`src/rtl/serializer_if.sv`:
```
// rtl/serializer_if.sv - queue-side and bit-stream-side signals of the serializer
interface serializer_if #(
    parameter int WIDTH = 8,
    parameter int CNT_W = 16
);
    logic             enable_in;
    logic             queue_empty_in;
    logic [WIDTH-1:0] data_in;
    logic             dequeue_out;
    logic             ready_in;
    logic             data_out;
    logic             write_out;
    logic             busy_out;
    logic             word_done_out;
    logic [CNT_W-1:0] words_sent_out;

    modport slave (
        input  enable_in, queue_empty_in, data_in, ready_in,
        output dequeue_out, data_out, write_out, busy_out, word_done_out, words_sent_out
    );

    modport master (
        output enable_in, queue_empty_in, data_in, ready_in,
        input  dequeue_out, data_out, write_out, busy_out, word_done_out, words_sent_out
    );
endinterface

```
`src/rtl/serializer.sv`:
```
// rtl/serializer.sv - pops words from a queue and shifts them out one bit per ready cycle
module serializer #(
    parameter int WIDTH     = 8,
    parameter bit MSB_FIRST = 1'b1,
    parameter int CNT_W     = 16
) (
    input  logic        clock1M,
    input  logic        reset,
    serializer_if.slave bus
);
    localparam int BIT_W = (WIDTH > 2) ? $clog2(WIDTH) : 1;
    localparam logic [BIT_W-1:0] LAST_BIT = BIT_W'(WIDTH - 1);

    typedef enum logic [1:0] {IDLE, REQ, LOAD, SHIFT} state_t;

    state_t           state_q, state_d;
    logic [WIDTH-1:0] sreg_q, sreg_d;
    logic [BIT_W-1:0] bit_cnt_q, bit_cnt_d;
    logic             dequeue_q, dequeue_d;
    logic             data_q, data_d;
    logic             write_q, write_d;
    logic             busy_q, busy_d;
    logic             done_q, done_d;
    logic [CNT_W-1:0] sent_q, sent_d;
    logic             next_bit;

    assign next_bit = MSB_FIRST ? sreg_q[WIDTH-1] : sreg_q[0];

    always_ff @(posedge clock1M) begin
        if (reset) begin
            state_q   <= IDLE;
            sreg_q    <= '0;
            bit_cnt_q <= '0;
            dequeue_q <= 1'b0;
            data_q    <= 1'b0;
            write_q   <= 1'b0;
            busy_q    <= 1'b0;
            done_q    <= 1'b0;
            sent_q    <= '0;
        end else begin
            state_q   <= state_d;
            sreg_q    <= sreg_d;
            bit_cnt_q <= bit_cnt_d;
            dequeue_q <= dequeue_d;
            data_q    <= data_d;
            write_q   <= write_d;
            busy_q    <= busy_d;
            done_q    <= done_d;
            sent_q    <= sent_d;
        end
    end

    always_comb begin
        state_d   = state_q;
        sreg_d    = sreg_q;
        bit_cnt_d = bit_cnt_q;
        dequeue_d = 1'b0;
        data_d    = 1'b0;
        write_d   = 1'b0;
        done_d    = 1'b0;
        sent_d    = sent_q;
        case (state_q)
            IDLE: begin
                if (bus.enable_in && !bus.queue_empty_in) begin
                    state_d   = REQ;
                    dequeue_d = 1'b1;
                end
            end
            REQ: state_d = LOAD;
            LOAD: begin
                // data_in is valid now: the queue answers the cycle after the pop
                sreg_d    = bus.data_in;
                bit_cnt_d = '0;
                state_d   = SHIFT;
            end
            SHIFT: begin
                data_d = data_q;
                if (bus.ready_in) begin
                    data_d    = next_bit;
                    write_d   = 1'b1;
                    sreg_d    = MSB_FIRST ? (sreg_q << 1) : (sreg_q >> 1);
                    bit_cnt_d = bit_cnt_q + BIT_W'(1);
                    if (bit_cnt_q == LAST_BIT) begin
                        done_d  = 1'b1;
                        sent_d  = sent_q + CNT_W'(1);
                        state_d = IDLE;
                    end
                end
            end
            default: state_d = IDLE;
        endcase
        busy_d = (state_d != IDLE);
    end

    assign bus.dequeue_out    = dequeue_q;
    assign bus.data_out       = data_q;
    assign bus.write_out      = write_q;
    assign bus.busy_out       = busy_q;
    assign bus.word_done_out  = done_q;
    assign bus.words_sent_out = sent_q;
endmodule

```
`src/flat_wrapper.sv`:
```
// flat-port wrapper written by rule: the top's interface ports become plain ports
module serializer_flat 
#(
    parameter int WIDTH     = 8,
    parameter bit MSB_FIRST = 1'b1,
    parameter int CNT_W     = 16
)
  (clock1M, reset, bus_enable_in, bus_queue_empty_in, bus_data_in, bus_ready_in, bus_dequeue_out, bus_data_out, bus_write_out, bus_busy_out, bus_word_done_out, bus_words_sent_out);
  serializer_if #(.WIDTH(WIDTH), .CNT_W(CNT_W)) bus_i ();
  input  logic clock1M;
  input  logic reset;
  input wire logic [$bits(bus_i.enable_in)-1:0] bus_enable_in;
  input wire logic [$bits(bus_i.queue_empty_in)-1:0] bus_queue_empty_in;
  input wire logic [$bits(bus_i.data_in)-1:0] bus_data_in;
  input wire logic [$bits(bus_i.ready_in)-1:0] bus_ready_in;
  output wire logic [$bits(bus_i.dequeue_out)-1:0] bus_dequeue_out;
  output wire logic [$bits(bus_i.data_out)-1:0] bus_data_out;
  output wire logic [$bits(bus_i.write_out)-1:0] bus_write_out;
  output wire logic [$bits(bus_i.busy_out)-1:0] bus_busy_out;
  output wire logic [$bits(bus_i.word_done_out)-1:0] bus_word_done_out;
  output wire logic [$bits(bus_i.words_sent_out)-1:0] bus_words_sent_out;
  assign bus_i.enable_in = bus_enable_in;
  assign bus_i.queue_empty_in = bus_queue_empty_in;
  assign bus_i.data_in = bus_data_in;
  assign bus_i.ready_in = bus_ready_in;
  assign bus_dequeue_out = bus_i.dequeue_out;
  assign bus_data_out = bus_i.data_out;
  assign bus_write_out = bus_i.write_out;
  assign bus_busy_out = bus_i.busy_out;
  assign bus_word_done_out = bus_i.word_done_out;
  assign bus_words_sent_out = bus_i.words_sent_out;
  serializer #(.WIDTH(WIDTH), .MSB_FIRST(MSB_FIRST), .CNT_W(CNT_W)) u_core (.clock1M(clock1M), .reset(reset), .bus(bus_i));
endmodule
```
`config.mk`:
```
export PLATFORM = ihp-sg13g2
export DESIGN_NAME = serializer_flat
export DESIGN_NICKNAME = d
export VERILOG_FILES = /design/src/rtl/serializer_if.sv /design/src/rtl/serializer.sv /design/src/flat_wrapper.sv
export SDC_FILE = /design/constraint.sdc
export NUM_CORES = 1
export LEC_CHECK = 0
export ABC_AREA = 1
export BUFFER_PORTS_ARGS = -buffer_cell sg13g2_buf_2
export CAP_MARGIN = 15
export CORE_ASPECT_RATIO = 1.1
export CORE_MARGIN = 25
export CORE_UTILIZATION = 54
export DETAILED_ROUTE_END_ITERATION = 12
export GPL_ROUTABILITY_DRIVEN = 1
export MAX_ROUTING_LAYER = Metal4
export PLACE_DENSITY = 0.84
export REMOVE_ABC_BUFFERS = 1
export SYNTH_ARGS = -nofsm -noshare
export SYNTH_HDL_FRONTEND = slang
export SYNTH_SLANG_ARGS = --single-unit
```
`constraint.sdc`:
```
create_clock -name clock1M -period 1.55 [get_ports clock1M]
set_input_delay 0.0775 -clock clock1M [delete_from_list [all_inputs] [get_ports clock1M]]
set_output_delay 0.0775 -clock clock1M [all_outputs]
set_load 0.005 [all_outputs]
```
Word level (Yosys, flattened, before mapping)

Index checks and enable logic that the tools add are counted.

Multiplexer cells: 11
Equality and inequality tests: 5
Bitwise operators: 3
Reduce and logical (&&, ||, !) cells: 10
Add/sub/neg operators: 2

Operators with widths:

| cell                  | count |
|---|---|
| $add 16x1->16 const B | 1 |
| $pmux 8 s2            | 1 |
| $mux 8                | 1 |
| $pmux 2 s4            | 1 |
| $mux 2                | 3 |
| $pmux 3 s2            | 1 |
| $eq 2x2->1 const B    | 2 |
| $reduce_bool 2->1     | 2 |
| $reduce_or 2->1       | 2 |
| $add 3x1->3 const B   | 1 |
| $eq 3x3->1 const B    | 1 |
| $mux 1                | 3 |
| $mux 3                | 1 |
| $not 1->1             | 3 |
| $reduce_and 3->1      | 1 |
| $reduce_or 3->1       | 1 |
| $eq 2x1->1 const B    | 1 |
| $logic_not 2->1       | 1 |
| $ne 2x2->1 const B    | 1 |
| $reduce_and 2->1      | 1 |
| $logic_and 1x1->1     | 1 |
| $logic_not 1->1       | 1 |

Bits of input ports: 13
Bits in registers: 34
Output and inout bits: 21
Logic and storage cells: 40

Longest topological paths before layout

Gate-level depths: netlist of run 1.

Depth after elaboration: 5
Depth in mapped cells: 10

Worst setup path before layout of run 1

No wires, ideal clock.

Path type: register -> register
Start: register u_core.state_q[0]
End: register u_core.sent_q[15] (netlist: u_core.bus.words_sent_out[15])
Period minus slack after synthesis: 1.382 ns
Path slack: 0.168 ns
Library setup time: 0.120 ns
Stages on the path, launching flop included: 10
Path buffers: 0
Data arrival time: 1.262 ns
Required time: 1.430 ns
Path through: dfrbpq_1 nand2_2 nor3_2 nand4_1 nor3_2 nand3_1 nor3_2 nand2_2 nand2b_2 nor2b_2

Longest elaborated chain between the ends: 2

RTL lines:

| item                              | line             | RTL |
|---|---|---|
| start, declared                   | serializer.sv:16 | `state_t state_q, state_d;` |
| start signal, assigned            | serializer.sv:41 | `state_q <= state_d;` |
| $eq 2x2->1                        | serializer.sv:62 | `case (state_q)` |
| $reduce_and 3->1 (no source line) | n/a              |  |
| end signal, assigned              | serializer.sv:49 | `sent_q <= sent_d;` |
| end, declared                     | serializer.sv:24 | `logic [CNT_W-1:0] sent_q, sent_d;` |

Every way passes these cells.
A chain may end at the register's enable or synchronous reset.

Worst setup path in the final report of run 1

Start: register u_core.bit_cnt_q[0]
End: register u_core.sent_q[15] (netlist: u_core.bus.words_sent_out[15])

Longest elaborated chain between the ends: 2

RTL lines:

| item                              | line             | RTL |
|---|---|---|
| start, declared                   | serializer.sv:18 | `logic [BIT_W-1:0] bit_cnt_q, bit_cnt_d;` |
| start signal, assigned            | serializer.sv:43 | `bit_cnt_q <= bit_cnt_d;` |
| $eq 3x3->1                        | serializer.sv:83 | `if (bit_cnt_q == LAST_BIT) begin` |
| $reduce_and 3->1 (no source line) | n/a              |  |

Every way passes these cells.

==> flow_metrics.py, run 1 <==
metrics = {
    "sta": {
        "fanout_violations": 0,
        "max_freq_ghz": 0.677,
        "fin_ws_ns": 0.0737,
        "slew_headroom_pct": 93.3,
        "final_max_slew_viol_count": 0,
        "finalClockSkew_ns": 0.00723,
        "final_hold_viol_count": 0,
        "worst_pin_slew_ns": 0.168,
        "period_share_pct": 95.2,
        "setup_viol": 0,
        "rsz0062_at_grt": "yes",
        "min_period_ns": 1.48,
    },
    "critical_path": {
        "worst_path_largest_cell_delay_ns": 0.20,
        "cp-start-kind": "flop",
        "critPathCaptureType": "flop",
        "crit_top_cell": "nor3_2",
        "path_delay_family": "simple AND/OR/NAND/NOR gates",
        "path_class": "reg -> reg",
        "crit_arrival_ns": 1.58,
        "path_cells": "nand3_1 -> nor3_2 -> nand4_1 -> nor3_2 -> nand3_1 -> nor3_2 -> nand2_2 -> nand2b_2 -> nor2b_2",
        "r2r-start": "u_core.bit_cnt_q[0]$_SDFFE_PP0P_",
        "crit_start": "u_core.bit_cnt_q[0]$_SDFFE_PP0P_",
        "path_max_fanout": 4,
        "ff2ff_setup_slack_ns": 0.07,
        "cp_num_buf_inv": 0,
        "worst_path_max_delay_cell": "dfrbpq_2",
        "cp.required_ns": 1.65,
    },
    "global_routing": {
        "antenna_found_initial": 0,
        "grtUsageTotal_pct": 6.96,
        "grt_max_degree": 9,
        "grt_pass1_wl_mm": 8.13,
        "grt_pass1_vias": 1399,
        "grt_overflow": 0,
    },
    "die": {
        "num_rows": 19,
        "core_sq_um": 4930,
        "die_h_um": 126,
        "start_util_pct": 58.0,
        "taps": 0,
        "pin_count": 34,
        "dieArea_sq_um": 15100,
        "die_x_um": 119,
    },
    "clocking": {
        "cts.clk_slew.worst_paths_ns": 0.04,
        "cts_buffer_depth": 2,
        "hold_buffers": 0,
        "clk_latency_ns": 0.22,
        "h-tree-depth": 3,
        "cts_tree": "done",
        "cts_buffers": 9,
        "cts_sinks": 34,
        "cts_root_buf": "buf_4",
    },
    "synthesis": {
        "syn_area_per_cell_sq_um": 16.1,
        "synth_top_area_share_pct": 58.2,
        "synth_cells": 178,
        "ys_seq_area_share_pct": 58.2,
        "ys_seq_elements": 34,
        "yosysUniqueCellTypes": 20,
        "ys_top_cells_by_area": "dfrbpq_1, nor2_1, nor3_1, a21oi_1, nand2b_1",
        "synth_warnings": 1,
        "syn_area_sq_um": 2860,
        "synth_top_area_cell": "dfrbpq_1",
    },
    "final_layout": {
        "n_antenna_cell": 0,
        "final_util_pct": 73.9,
        "syn_to_final_growth_pct": 27.3,
        "final_cell_mix": "tiehi, buf_2, dfrbpq_1",
        "layout_commonest_cell": "tiehi",
        "layout-drive-gt1-share_pct": 19.7,
        "nets": 278,
    },
    "drt": {
        "firstDrtPassIters": 4,
        "drtAntennaViolNets": 0,
        "drcViolationCount": 0,
        "wl_per_cell_um": 18.8,
        "drtIter0Drc": 43,
        "via_per_inst": 5.03,
        "wirelength_mm": 5.05,
        "via_count": 1352,
    },
    "place": {
        "place.gp.congestion": 0.620,
        "io_buffers": 33,
        "pre_cts_ws_ns": 0.101,
        "hpwlAfterDp_mm": 3.96,
    },
    "power_and_ir_drop": {
        "power.density_nw_per_um2": 486,
        "irDropWorstVdd_mv": 4.41,
        "p_leak_uw": 0.0937,
    },
    "worst_hold_path": {
        "hp-class": "in -> reg",
        "min_from": "reset",
    },
    "outcome": {
        "status": "finished, final reports clean",
    },
    "job": {
        "maxCapViolCount": 0,
    },
}
routing by layer:
| layer | up-vias | track usage (%) | wire length [um] |
|---|---|---|---|
| Metal1 | 754 | - | - |
| Metal2 | 586 | 12.6 | 2800 |
| Metal3 | 12 | 7.99 | 2170 |
| Metal4 | 0 | 0 | 70 |
| Metal5 | - | - | 0 |
area by class of cell:
class / count / area [sq um]
clock buffers: 9 / 131
clock inverters: 6 / 32.7
fillers: 249 / 1290
inverters: 18 / 98.0
multi-input cells: 121 / 1060
flip-flops and latches: 34 / 1670
tie cells: 34 / 247
repair buffers: 47 / 401
stage by stage:
| step | TNS (ns) | hold WS, ns | total power [uW] | instance area, sq um | std cells |
|---|---|---|---|---|---|
| 2_1_floorplan | 0 | 0.130 | 1310 | 3070 | 207 |
| 3_3_place_gp | 0 | 0.268 | 1350 | 3440 | 249 |
| 3_5_place_dp | 0 | 0.268 | 1350 | 3440 | 249 |
| 4_1_cts | 0 | 0.0308 | 1780 | 3600 | 264 |
| 5_1_grt | -0.120 | 0.0255 | 1850 | 3640 | 269 |
| 6_report | 0 | 0.0386 | 1770 | 3640 | 269 |
sequential cells by signal, indices dropped and copies added (netlist names):
signal,count
u_core.state_q,2
u_core.sreg_q,8
u_core.bus.busy_out,1
u_core.bus.data_out,1
u_core.bit_cnt_q,3
u_core.bus.words_sent_out,16
u_core.bus.dequeue_out,1
u_core.bus.write_out,1
u_core.bus.word_done_out,1
where the power goes:
part | switching, uW | total [uW] | internal [uW]
Sequential | 9.64 | 1240 | 1230
Clock | 208 | 432 | 224
Combinational | 61.7 | 102 | 40.1
Yosys cell counts (all sizes together):
cell type and n:
buf 4, dfrbpq 34, nand3 5, nor2b 5, and2 2, nand4 2
tiehi 1, a22oi 1, o21ai 10, nor2 31, nor3 20, nand2 15
inv 18, a21oi 15, nand2b 15
repair_timing:
action	CTS	global route
setup buffers	0	5
setup endpoints to repair	0	4
resized for setup	0	3
worst paths after layout:
kind                                                endpoint  depth (start not counted)
setup / recovery  u_core.bus.words_sent_out[15]$_SDFFE_PP0P_                          9
hold reg to reg             u_core.bit_cnt_q[0]$_SDFFE_PP0P_                          1
setup reg to reg  u_core.bus.words_sent_out[15]$_SDFFE_PP0P_                          9
hold / removal    u_core.bus.words_sent_out[12]$_SDFFE_PP0P_                          2
cells by family (layout without fill, tap and decap cells):
| family | after synthesis | in the layout | synth area share [%] |
|---|---|---|---|
| AO/OA/AOI/OAI | 26 | 26 | 8.31 |
| buffers and inverters | 22 | 80 | 4.44 |
| flip-flops | 34 | 34 | 58.2 |
| AND/OR/NAND/NOR | 95 | 95 | 28.8 |
| other | 1 | 34 | 0.254 |
No activity file was read; power rests on OpenSTA's default activity.
==> run 2: changes to the inputs <==
--- a/config.mk
+++ b/config.mk
@@ -11,6 +11,7 @@
 export CORE_ASPECT_RATIO = 1.1
 export CORE_MARGIN = 25
 export CORE_UTILIZATION = 54
+export CTS_BUF_LIST = sg13g2_buf_16
 export DETAILED_ROUTE_END_ITERATION = 12
 export GPL_ROUTABILITY_DRIVEN = 1
 export MAX_ROUTING_LAYER = Metal4
==> run 2 against run 1 <==
Compared with the run above:
- flip-flop and latch count unchanged
- maximum frequency is 3.8% lower
- critical path depth unchanged
- count of clock-buffer cells in the layout unchanged
- largest cell class unchanged
==> flow_metrics.py, run 2 (synthesized netlist as in run 1, its figures left out) <==
metrics = {
    "final_layout": {
        "syn_to_final_growth_pct": 38.2,
        "fin_cells": 274,
        "n_antenna_cell": 0,
        "layout-drive-gt1-share_pct": 19.3,
        "nFillCells": 209,
        "final_cell_mix": "tiehi, buf_2, dfrbpq_1",
        "layout_commonest_cell": "tiehi",
        "nets": 283,
        "largest_reg_flops": 16,
    },
    "place": {
        "placedCellCount": 249,
        "hpwlAfterDp_mm": 3.96,
        "place.gp.congestion": 0.620,
        "io_buffers": 33,
    },
    "sta": {
        "min_period_ns": 1.54,
        "fanout_violations": 0,
        "rsz0062_at_grt": "yes",
        "setup_viol": 0,
        "worst_pin_slew_ns": 0.168,
        "finalClockSkew_ns": 0.00223,
        "final_max_slew_viol_count": 0,
        "period_share_pct": 99.0,
        "slew_headroom_pct": 93.3,
        "final_hold_viol_count": 0,
        "fin_tns_setup_ns": 0,
        "max_freq_ghz": 0.651,
    },
    "die": {
        "die_h_um": 126,
        "taps": 0,
        "num_rows": 19,
        "pin_count": 34,
        "die_x_um": 119,
        "dieArea_sq_um": 15100,
        "start_util_pct": 58.0,
        "core_sq_um": 4930,
    },
    "drt": {
        "wl_per_cell_um": 21.1,
        "via_count": 1422,
        "drtIter0Drc": 102,
        "firstDrtPassIters": 4,
        "drtAntennaViolNets": 0,
        "via_per_inst": 5.19,
        "drcViolationCount": 0,
        "wirelength_mm": 5.77,
    },
    "clocking": {
        "cts_tree": "done",
        "cts.clk_slew.worst_paths_ns": 0.02,
        "cts_buffer_depth": 2,
        "cts_sinks": 34,
        "cts_root_buf": "buf_16",
        "hold_buffers": 0,
        "h-tree-depth": 3,
        "clk_latency_ns": 0.16,
        "cts_buffers": 9,
    },
    "power_and_ir_drop": {
        "seq_power_share_pct": 49.4,
        "internal_power_uw": 2120,
        "power_switching_uw": 389,
        "total_power_uw": 2510,
        "p_comb_share_pct": 4.2,
        "p_leak_uw": 0.0875,
        "swShare_pct": 15.5,
        "irDropWorstVdd_mv": 8.71,
        "power.density_nw_per_um2": 635,
        "p_clk_share_pct": 46.4,
    },
    "outcome": {
        "status": "finished, final reports clean",
    },
    "worst_hold_path": {
        "hp-class": "in -> reg",
    },
    "job": {
        "maxCapViolCount": 0,
    },
    "critical_path": {
        "crit_arrival_ns": 1.57,
        "cp-start-kind": "flop",
        "cp.required_ns": 1.59,
        "path_max_fanout": 4,
        "critPathCaptureType": "flop",
        "path_class": "reg -> reg",
    },
    "global_routing": {
        "antenna_found_initial": 0,
        "grt_overflow": 0,
        "grt_pass1_wl_mm": 8.68,
        "grtUsageTotal_pct": 7.30,
        "grt_pass1_vias": 1429,
        "grt_max_degree": 9,
    },
}
## run 2: cell types whose count changed in the layout (fill, tap and decap cells not counted)
| cell | before | now |
|---|---|---|
| buf_1 | 14 | 19 |
| buf_16 | 0 | 9 |
| buf_4 | 9 | 0 |
## run 2: layout make-up
class	instances	area, sq um	share of cell area [%]
clock buffer	9	408	10.3
sequential	34	1670	42.2
clock inverter	6	32.7	0.826
inverter	18	98.0	2.48
multi-input combinational	121	1060	26.8
tie	34	247	6.24
timing repair buffer	52	437	11.1
## run 2: worst paths after layout
path / from / to / slack, ns / depth (start not counted)
setup reg to reg: u_core.bit_cnt_q[2]$_SDFFE_PP0P_ / u_core.bus.words_sent_out[15]$_SDFFE_PP0P_ / 0.01 / 9
setup / recovery: u_core.bit_cnt_q[2]$_SDFFE_PP0P_ / u_core.bus.words_sent_out[15]$_SDFFE_PP0P_ / 0.01 / 9
hold reg to reg: u_core.bit_cnt_q[0]$_SDFFE_PP0P_ / u_core.bit_cnt_q[0]$_SDFFE_PP0P_ / 0.28 / 1
hold / removal: reset / u_core.bus.words_sent_out[12]$_SDFFE_PP0P_ / 0.11 / 2
## run 2: worst max-delay path: stages (launching register included)
cell and delay, ns:
dfrbpq_2 0.19, nand3_1 0.13, nor3_2 0.15, nand4_1 0.19, nor3_2 0.16, nand3_1 0.20
nor3_2 0.20, nand2_2 0.09, nand2b_2 0.03, nor2b_2 0.09
## run 2: power by group through the flow
stage	sequential, uW	clock [uW]	combinational (uW)
2_1_floorplan	1250	0	63.5
3_3_place_gp	1250	0	98.9
3_5_place_dp	1250	0	101
4_1_cts	1240	1180	102
5_1_grt	1240	1230	122
6_report	1240	1170	106
## run 2: routing by layer
layer,GRT usage (%),up-vias,wire (um)
Metal1,-,765,-
Metal2,13.9,630,3400
Metal3,7.82,27,2220
Metal4,0,0,149
Metal5,-,-,0
## run 2: repair_timing
item	CTS	global route
endpoints found under the setup margin	0	4
setup buffers	0	10
endpoints found under the hold margin	0	0
resized for setup	0	3
## run 2: metrics by stage
| stage | utilization, % | instance area, sq um | hold WS, ns | setup WS (ns) |
|---|---|---|---|---|
| after detailed placement | 69.7 | 3440 | 0.268 | 0.101 |
| final | 80.2 | 3960 | 0.110 | 0.0148 |
| after global placement | 69.7 | 3440 | 0.268 | 0.157 |
| after CTS | 78.7 | 3880 | 0.105 | 0.0352 |
| after global routing | 80.2 | 3960 | 0.123 | -0.0972 |
| after floorplan | - | 3070 | 0.130 | 0.168 |
==> run 3: changes to the inputs <==
--- a/config.mk
+++ b/config.mk
@@ -15,7 +15,7 @@
 export DETAILED_ROUTE_END_ITERATION = 12
 export GPL_ROUTABILITY_DRIVEN = 1
 export MAX_ROUTING_LAYER = Metal4
-export PLACE_DENSITY = 0.84
+export PLACE_DENSITY_LB_ADDON = 0.08
 export REMOVE_ABC_BUFFERS = 1
 export SYNTH_ARGS = -nofsm -noshare
 export SYNTH_HDL_FRONTEND = slang
==> run 3 against run 2 <==
Compared with the run above:
- maximum frequency down 0.31%
- utilization up 0.59 points
- setup slack worse by 0.0047 ns
- non-clock buffer count up 2
- sequential power about the same
- sequential share of layout area down 0.31 points
- design area up 0.73%
- highest routed layer unchanged
==> flow_metrics.py, run 3 (synthesized netlist as in run 1, its figures left out) <==
metrics = {
    "final_layout": {
        "nFillCells": 203,
        "final_cell_mix": "buf_2, tiehi, dfrbpq_1",
        "n_antenna_cell": 0,
        "syn_to_final_growth_pct": 39.3,
        "largest_reg_flops": 16,
        "design_area_sq_um": 3980,
        "layout-drive-gt1-share_pct": 20.7,
        "final_util_pct": 80.8,
        "nets": 285,
    },
    "drt": {
        "drcViolationCount": 0,
        "via_per_inst": 5.12,
        "via_count": 1414,
        "wl_metal4_um": 241,
        "metal3_wirelength_mm": 2.00,
        "metal2Wirelength_mm": 3.20,
        "wirelength_mm": 5.43,
        "drtIter0Drc": 74,
        "firstDrtPassIters": 4,
        "wl_per_cell_um": 19.7,
        "drtAntennaViolNets": 0,
    },
    "worst_hold_path": {
        "hp-class": "in -> reg",
    },
    "die": {
        "pin_count": 34,
        "die_h_um": 126,
        "num_rows": 19,
        "dieArea_sq_um": 15100,
        "taps": 0,
        "start_util_pct": 58.0,
        "die_x_um": 119,
        "core_sq_um": 4930,
    },
    "sta": {
        "period_share_pct": 99.3,
        "finalClockSkew_ns": 0.00427,
        "worst_pin_slew_ns": 0.169,
        "min_period_ns": 1.54,
        "max_freq_ghz": 0.649,
        "setup_viol": 0,
        "rsz0062_at_grt": "yes",
        "final_max_slew_viol_count": 0,
        "fanout_violations": 0,
        "fin_ws_ns": 0.0101,
        "fin_tns_setup_ns": 0,
        "final_hold_viol_count": 0,
        "slew_headroom_pct": 93.2,
    },
    "clocking": {
        "cts.clk_slew.worst_paths_ns": 0.02,
        "cts_tree": "done",
        "clk_latency_ns": 0.16,
        "cts_sinks": 34,
        "cts_root_buf": "buf_16",
        "h-tree-depth": 3,
        "cts_buffers": 9,
        "cts_buffer_depth": 2,
    },
    "critical_path": {
        "critPathCaptureType": "flop",
        "path_class": "reg -> reg",
        "cp.required_ns": 1.58,
        "path_max_fanout": 4,
        "cp-start-kind": "flop",
        "crit_arrival_ns": 1.57,
    },
    "job": {
        "maxCapViolCount": 0,
    },
    "global_routing": {
        "grt_overflow": 0,
        "grt_pass1_vias": 1370,
        "grt_pass1_wl_mm": 8.37,
        "grtUsageTotal_pct": 7.07,
        "antenna_found_initial": 0,
        "grt_max_degree": 9,
    },
    "power_and_ir_drop": {
        "irDropWorstVdd_mv": 6.79,
        "p_leak_uw": 0.0880,
        "total_power_uw": 2500,
        "power.density_nw_per_um2": 629,
    },
    "place": {
        "hpwlAfterDp_mm": 4.04,
        "pre_cts_ws_ns": 0.0214,
        "placed_area_sq_um": 3430,
        "io_buffers": 33,
        "place.gp.congestion": 0.621,
    },
    "outcome": {
        "status": "finished, final reports clean",
    },
}
==> run 3: report_power, final <==
group | internal [uW] | total [uW] | switching [uW]
clock | 853 | 1160 | 305
sequential | 1230 | 1240 | 9.97
combinational | 40.3 | 105 | 64.9
==> run 3: per-layer routing <==
layer	share of wire (%)	GRT usage, %
Metal2	59	14.3
Metal3	37	6.93
Metal4	4.4	0
Metal5	0	-
==> run 3: stage by stage <==
| stage | hold slack (ns) | instances |
|---|---|---|
| 3_3_place_gp | 0.272 | 248 |
| 6_report | 0.103 | 276 |
| 5_1_grt | 0.108 | 276 |
| 4_1_cts | 0.0981 | 266 |
| 3_5_place_dp | 0.265 | 248 |
| 2_1_floorplan | 0.130 | 207 |
==> run 3: final timing paths <==
path,start,to,slack [ns],cells after the start
max reg2reg,u_core.bit_cnt_q[0]$_SDFFE_PP0P_,u_core.bus.words_sent_out[13]$_SDFFE_PP0P_,0.01,11
min reg2reg,u_core.sreg_q[0]$_SDFFE_PP0P_,u_core.sreg_q[0]$_SDFFE_PP0P_,0.31,2
min,reset,u_core.bus.words_sent_out[10]$_SDFFE_PP0P_,0.10,2
max,u_core.bit_cnt_q[0]$_SDFFE_PP0P_,u_core.bus.words_sent_out[13]$_SDFFE_PP0P_,0.01,11
==> run 3: critical path: stages (launching register included) <==
cell	delay (ns)
dfrbpq_2	0.20
nand3_1	0.13
nor3_2	0.15
nand4_1	0.12
buf_2	0.11
nor3_2	0.13
nand3_1	0.15
buf_1	0.11
nor2_2	0.07
and2_2	0.12
nor2_2	0.04
nor3_2	0.08
==> run 3: area by class of cell <==
cell class | count | area (sq um) | share of cell area (%)
clock buffer | 9 | 408 | 10.2
clock inverter | 6 | 32.7 | 0.820
inverter | 18 | 98.0 | 2.46
multi-input combinational | 121 | 1070 | 27.0
sequential | 34 | 1670 | 41.9
tie | 34 | 247 | 6.19
timing repair buffer | 54 | 454 | 11.4
==> run 3: repair_timing <==
| action | CTS | global route |
|---|---|---|
| endpoints found under the setup margin | 1 | 5 |
| setup buffers | 3 | 10 |
| hold buffers | 0 | 0 |
| gates resized for setup | 0 | 6 |
| pin swaps | 3 | 9 |
